[src/rtl/rice_bus_pkg.sv]
// Shared types and master identifiers for the two-master memory bus arbiter.
package rice_bus_pkg;

  typedef logic [0:0] rice_bus_master_id;

  localparam rice_bus_master_id RICE_BUS_MASTER_INST = 1'b0;
  localparam rice_bus_master_id RICE_BUS_MASTER_DATA = 1'b1;

endpackage

[src/rtl/rice_bus_arbiter_tag_fifo.sv]
// Small FIFO of master ids for requests the slave has accepted but not yet
// answered. Responses come back in issue order, so the head names the owner.
module rice_bus_arbiter_tag_fifo #(
  parameter int DEPTH = 4,
  parameter int WIDTH = 1
) (
  input  logic                       i_clk,
  input  logic                       i_rst,
  input  logic                       push,
  input  logic                       pop,
  input  logic [WIDTH-1:0]           din,
  output logic [WIDTH-1:0]           dout,
  output logic                       empty,
  output logic                       full,
  output logic [$clog2(DEPTH+1)-1:0] count
);

  localparam int PW = (DEPTH > 1) ? $clog2(DEPTH) : 1;
  localparam int CW = $clog2(DEPTH+1);

  logic [WIDTH-1:0] mem [DEPTH];
  logic [PW-1:0]    rd_ptr, wr_ptr;
  logic             do_push, do_pop;

  // explicit wrap keeps the pointers correct even when DEPTH is 1
  function automatic logic [PW-1:0] wrap_inc(input logic [PW-1:0] p);
    return (p == PW'(DEPTH-1)) ? '0 : p + 1'b1;
  endfunction

  assign empty   = (count == '0);
  assign full    = (count == CW'(DEPTH));
  assign do_push = push && !full;
  assign do_pop  = pop && !empty;
  assign dout    = mem[rd_ptr];

  // storage is not reset; only pointers and count define validity
  always_ff @(posedge i_clk) begin
    if (do_push) mem[wr_ptr] <= din;
  end

  // pointer and occupancy tracking; push+pop together leaves count alone
  always_ff @(posedge i_clk) begin
    if (i_rst) begin
      rd_ptr <= '0;
      wr_ptr <= '0;
      count  <= '0;
    end else begin
      if (do_push) wr_ptr <= wrap_inc(wr_ptr);
      if (do_pop)  rd_ptr <= wrap_inc(rd_ptr);
      case ({do_push, do_pop})
        2'b10:   count <= count + 1'b1;
        2'b01:   count <= count - 1'b1;
        default: count <= count;
      endcase
    end
  end

endmodule

[src/rtl/rice_bus_arbiter.sv]
// Shares one memory bus slave port between instruction fetch (master 0) and
// load/store (master 1): round-robin grant, in-order response routing.
module rice_bus_arbiter
  import rice_bus_pkg::*;
#(
  parameter int XLEN            = 32,
  parameter int MAX_OUTSTANDING = 4
) (
  input  logic                                 i_clk,
  input  logic                                 i_rst,
  input  logic [1:0]                           i_m_request_valid,
  output logic [1:0]                           o_m_request_ready,
  input  logic [2*XLEN-1:0]                    i_m_address,
  input  logic [2*XLEN/8-1:0]                  i_m_strobe,
  input  logic [2*XLEN-1:0]                    i_m_write_data,
  output logic [1:0]                           o_m_response_valid,
  input  logic [1:0]                           i_m_response_ready,
  output logic [XLEN-1:0]                      o_m_read_data,
  output logic                                 o_s_request_valid,
  input  logic                                 i_s_request_ready,
  output logic [XLEN-1:0]                      o_s_address,
  output logic [XLEN/8-1:0]                    o_s_strobe,
  output logic [XLEN-1:0]                      o_s_write_data,
  input  logic                                 i_s_response_valid,
  output logic                                 o_s_response_ready,
  input  logic [XLEN-1:0]                      i_s_read_data,
  output logic [$clog2(MAX_OUTSTANDING+1)-1:0] o_outstanding
);

  localparam int SW = XLEN/8;

  rice_bus_master_id grant, prio, lock_id, tag_head;
  logic              lock, tag_full, tag_empty, req_hs, rsp_hs;

  // grant: a stalled request keeps its master; otherwise round-robin on conflict
  always_comb begin
    grant = RICE_BUS_MASTER_INST;
    if (lock)
      grant = lock_id;
    else if (i_m_request_valid[0] && i_m_request_valid[1])
      grant = prio;
    else if (i_m_request_valid[1])
      grant = RICE_BUS_MASTER_DATA;
  end

  assign o_s_request_valid = !i_rst && i_m_request_valid[grant] && !tag_full;
  assign req_hs            = o_s_request_valid && i_s_request_ready;

  // only the granted master ever sees ready
  always_comb begin
    o_m_request_ready        = '0;
    o_m_request_ready[grant] = !i_rst && i_s_request_ready && !tag_full;
  end

  assign o_s_address    = grant[0] ? i_m_address[XLEN +: XLEN]    : i_m_address[0 +: XLEN];
  assign o_s_strobe     = grant[0] ? i_m_strobe[SW +: SW]         : i_m_strobe[0 +: SW];
  assign o_s_write_data = grant[0] ? i_m_write_data[XLEN +: XLEN] : i_m_write_data[0 +: XLEN];

  // lock holds the grant across a stalled request; pointer flips to the loser
  always_ff @(posedge i_clk) begin
    if (i_rst) begin
      lock    <= 1'b0;
      lock_id <= RICE_BUS_MASTER_INST;
      prio    <= RICE_BUS_MASTER_INST;
    end else if (req_hs) begin
      lock <= 1'b0;
      prio <= ~grant;
    end else if (o_s_request_valid) begin
      lock    <= 1'b1;
      lock_id <= grant;
    end
  end

  rice_bus_arbiter_tag_fifo #(
    .DEPTH (MAX_OUTSTANDING),
    .WIDTH (1)
  ) u_tag_fifo (
    .i_clk (i_clk),
    .i_rst (i_rst),
    .push  (req_hs),
    .pop   (rsp_hs),
    .din   (grant),
    .dout  (tag_head),
    .empty (tag_empty),
    .full  (tag_full),
    .count (o_outstanding)
  );

  // route the slave response to the master at the head of the tag FIFO
  always_comb begin
    o_m_response_valid = '0;
    o_s_response_ready = 1'b0;
    if (!i_rst && !tag_empty) begin
      o_m_response_valid[tag_head] = i_s_response_valid;
      o_s_response_ready           = i_m_response_ready[tag_head];
    end
  end

  assign rsp_hs        = i_s_response_valid && o_s_response_ready;
  assign o_m_read_data = i_s_read_data;

  // a response with nothing outstanding (including zero-latency) is a slave bug
  a_no_orphan_response: assert property (@(posedge i_clk) disable iff (i_rst)
    !(i_s_response_valid && tag_empty));

endmodule

[config.mk]
export PLATFORM = ihp-sg13g2
export DESIGN_NAME = rice_bus_arbiter
export DESIGN_NICKNAME = d
export VERILOG_FILES = /design/src/rtl/rice_bus_pkg.sv /design/src/rtl/rice_bus_arbiter_tag_fifo.sv /design/src/rtl/rice_bus_arbiter.sv
export SDC_FILE = /design/constraint.sdc
export NUM_CORES = 1
export LEC_CHECK = 0
export BUFFER_PORTS_ARGS = -buffer_cell sg13g2_buf_2
export CORE_MARGIN = 25
export CORE_UTILIZATION = 32
export CTS_BUF_LIST = sg13g2_buf_16
export DETAILED_ROUTE_END_ITERATION = 8
export PLACE_DENSITY_LB_ADDON = 0.1
export SLEW_MARGIN = 15
export SYNTH_ARGS = -nofsm -noshare
export SYNTH_HDL_FRONTEND = slang
export SYNTH_HIERARCHICAL = 1
export SYNTH_SLANG_ARGS = --single-unit
[constraint.sdc]
create_clock -name i_clk -period 1.3 [get_ports i_clk]
set_input_delay 0.26 -clock i_clk [delete_from_list [all_inputs] [get_ports i_clk]]
set_output_delay 0.26 -clock i_clk [all_outputs]
set_load 0.02 [all_outputs]
==> results.ini <==
[detailed_routing]
viasPerCell = 5.12
antenna_left = 0
dr_total_vias = 2394
drt_iter0_markers = 103
drc = 0
drt_first_pass_iters = 4
wirelength_mm = 15.6
wl_per_cell_um = 33.4

[layout]
area_growth_pct = 94.0
nNetsFinal = 643
fin_cells = 468
fillers = 503
drive_gt1_share_pct = 66.0
final_util_pct = 65.4
antenna_cells = 0
final_area_um2 = 6610

[global_route]
grt_overflow = 0
grtUsageTotal_pct = 7.91
grt_max_degree = 9
antenna_found_initial = 0
grt_pass1_wl_mm = 19.6
grt_pass1_vias = 2333

[timing]
slew_headroom_pct = 92.1
fin_crit_ns = 1.34
setup_ws_ns = -0.0403
fin_tns_setup_ns = -0.118
hold_viol_final = 0
rsz0062_at_grt = true
tightest_slew_ns = 0.197
fmax_mhz = 746
finalCritPeriodShare_pct = 103
fanout_violations = 0
holdWs_ns = 0.315
finalSetupViolCount = 8
finalMaxSlewViolations = 0
finClkSkew_ns = 0.00116

[worst_setup_path]
path_common_cell = and2_2
cp_top_family = simple AND/OR/NAND/NOR gates
crit_path_end_kind = register
worst_ep_arrival_time_ns = 1.35
required_ns = 1.31
cpPeakStageDelay_ns = 0.25
r2r_end = u_tag_fifo/count[1]$_SDFFE_PP0P_
startpoint_type = register
crit_chain = mux4_1 > and2_1 > a21oi_2 > nor3_2 > and2_2 > nor2b_2 > and2_2 > a221oi_1 > nor2b_1
reg2reg_depth = 9
crit_fanout = 5
path_class = register to register
cpMaxStageDelayCell = mux4_1
reg2reg_setup_slack_ns = -0.04
path_buf_inv = 0

[cts]
cts.sinks = 16
cts_buffer_depth = 2
path_clk_slew_ns = 0.02
clock_latency_ns = 0.13
cts_tree = done
hold_buffers = 0
root_buffer = buf_16
numCtsBuffers = 5
htree_num_levels = 2

[power_and_ir_drop]
power.leakage_nw = 294
finalPower_mw = 2.40
power_density_nw_per_um2 = 364
max-vdd-ir-drop_uv = 9020

[die]
core_um2 = 10100
dieArea_um2 = 23500
start_util_pct = 33.7
die_w_um = 153
fp.dieH_um = 153
pin_count = 285
row_count = 26
taps = 0

[placement]
place_inst = 444
gp_routability_congestion = 0.697
portBuffers = 220
preCtsSetupSlack_ns = -0.0764
hpwlAfterDp_mm = 13.4
dpl_cell_area_um2 = 5530

[logic_synthesis]
syn_area_um2 = 3410
synth_top_cells_by_area = mux2_2 26%, dfrbpq_1 23%, mux2_1 16%
yosysTopAreaCell = mux2_2
ys_seq_area_share_pct = 23.0
synth.top_cell.area_share_pct = 25.8
ys_ff_latch = 16
syn-instance-count = 212
synth_warnings = 4
ys_types = 30
syn_area_per_cell_um2 = 16.1

[job]
maxCapViolations = 0

[worst_hold_path]
worstHoldPathType = register to register
min_path_cells = 1
hold_end = u_tag_fifo/mem[3]$_DFFE_PP_
min_from = u_tag_fifo/mem[3]$_DFFE_PP_

[run_status]
outcome = finished with violations
violations = negative setup slack

kinds of logic (layout without fill, tap and decap cells):
group / count (synthesis) / in the layout / synth area share (%)
mux: 75 / 75 / 42.9
simple gates: 54 / 54 / 14.4
buf+inv: 48 / 290 / 13.7
flops: 16 / 16 / 23.0
compound gates: 13 / 13 / 3.78
xor+xnor: 4 / 4 / 1.70
other cells: 2 / 16 / 0.426
layout make-up:
class | instances | area, um^2 | share of cell area (%)
multi-input combinational | 146 | 2200 | 33.3
inverter | 8 | 58.1 | 0.879
tie | 16 | 116 | 1.76
timing repair buffer | 274 | 3200 | 48.4
sequential | 16 | 791 | 12.0
clock inverter | 3 | 16.3 | 0.247
clock buffer | 5 | 227 | 3.43
cells in the mapped netlist:
master / instances
mux2_1: 30
a221oi_1: 1
a21oi_1: 7
o21ai_1: 4
nand2b_1: 2
inv_1: 7
nand2b_2: 1
buf_4: 1
and3_1: 1
tiehi: 2
xor2_1: 1
nand3b_1: 2
nor2b_1: 8
and2_1: 5
xnor2_1: 3
or3_1: 1
nand2_1: 2
or3_2: 1
nand3_1: 4
mux4_1: 1
nor4_1: 3
nor3_1: 8
mux2_2: 44
nand4_1: 1
a21oi_2: 1
inv_8: 1
nor2_1: 15
buf_8: 7
buf_1: 32
dfrbpq_1: 16
power breakdown:
part / switching (mW) / internal, mW / total (mW)
combinational: 0.365 / 0.578 / 0.943
clock: 0.188 / 0.566 / 0.754
sequential: 0.00906 / 0.697 / 0.706
placed cells by master, fill, tap and decap left out, types with 2 or more instances in the layout:
cell,instances
a21oi_1,4
a21oi_2,4
and2_1,3
and2_2,2
buf_1,36
buf_16,12
buf_2,193
buf_4,3
buf_8,35
dfrbpq_1,12
dfrbpq_2,4
inv_1,9
mux2_1,30
mux2_2,44
nand2_1,2
nand2b_1,2
nand3_1,4
nand3b_1,2
nor2_1,13
nor2_2,2
nor2b_1,4
nor2b_2,4
nor3_1,7
nor4_1,2
o21ai_1,4
tiehi,16
xnor2_1,3
worst max-delay path by stage:
stage / end / slack, ns / startpoint / cells past startpoint
6_report: u_tag_fifo/count[1]$_SDFFE_PP0P_ / -0.04 / register / 9
5_1_grt: u_tag_fifo/count[1]$_SDFFE_PP0P_ / -0.13 / register / 9
4_1_cts: u_tag_fifo/count[1]$_SDFFE_PP0P_ / -0.05 / register / 9
3_5_place_dp: u_tag_fifo/count[1]$_SDFFE_PP0P_ / -0.08 / register / 9
3_3_place_gp: u_tag_fifo/count[2]$_SDFFE_PP0P_ / -0.09 / i_m_request_valid[1] / 9
2_1_floorplan: u_tag_fifo/count[1]$_SDFFE_PP0P_ / -0.07 / register / 9
what timing repair did:
item,CTS,global route
setup buffers,2,15
resized for setup,14,57
pin swaps,7,4
endpoints found under the setup margin,66,61
hold endpoints to repair,0,0
per-layer routing:
layer / routed length, um / part of all wire, % / GRT usage, %
Metal2: 7930 / 51 / 17.9
Metal5: 232 / 1.5 / 0
Metal3: 7230 / 46 / 14.0
Metal4: 238 / 1.5 / 0.115
Note: power is estimated with default switching activity, not from simulation.
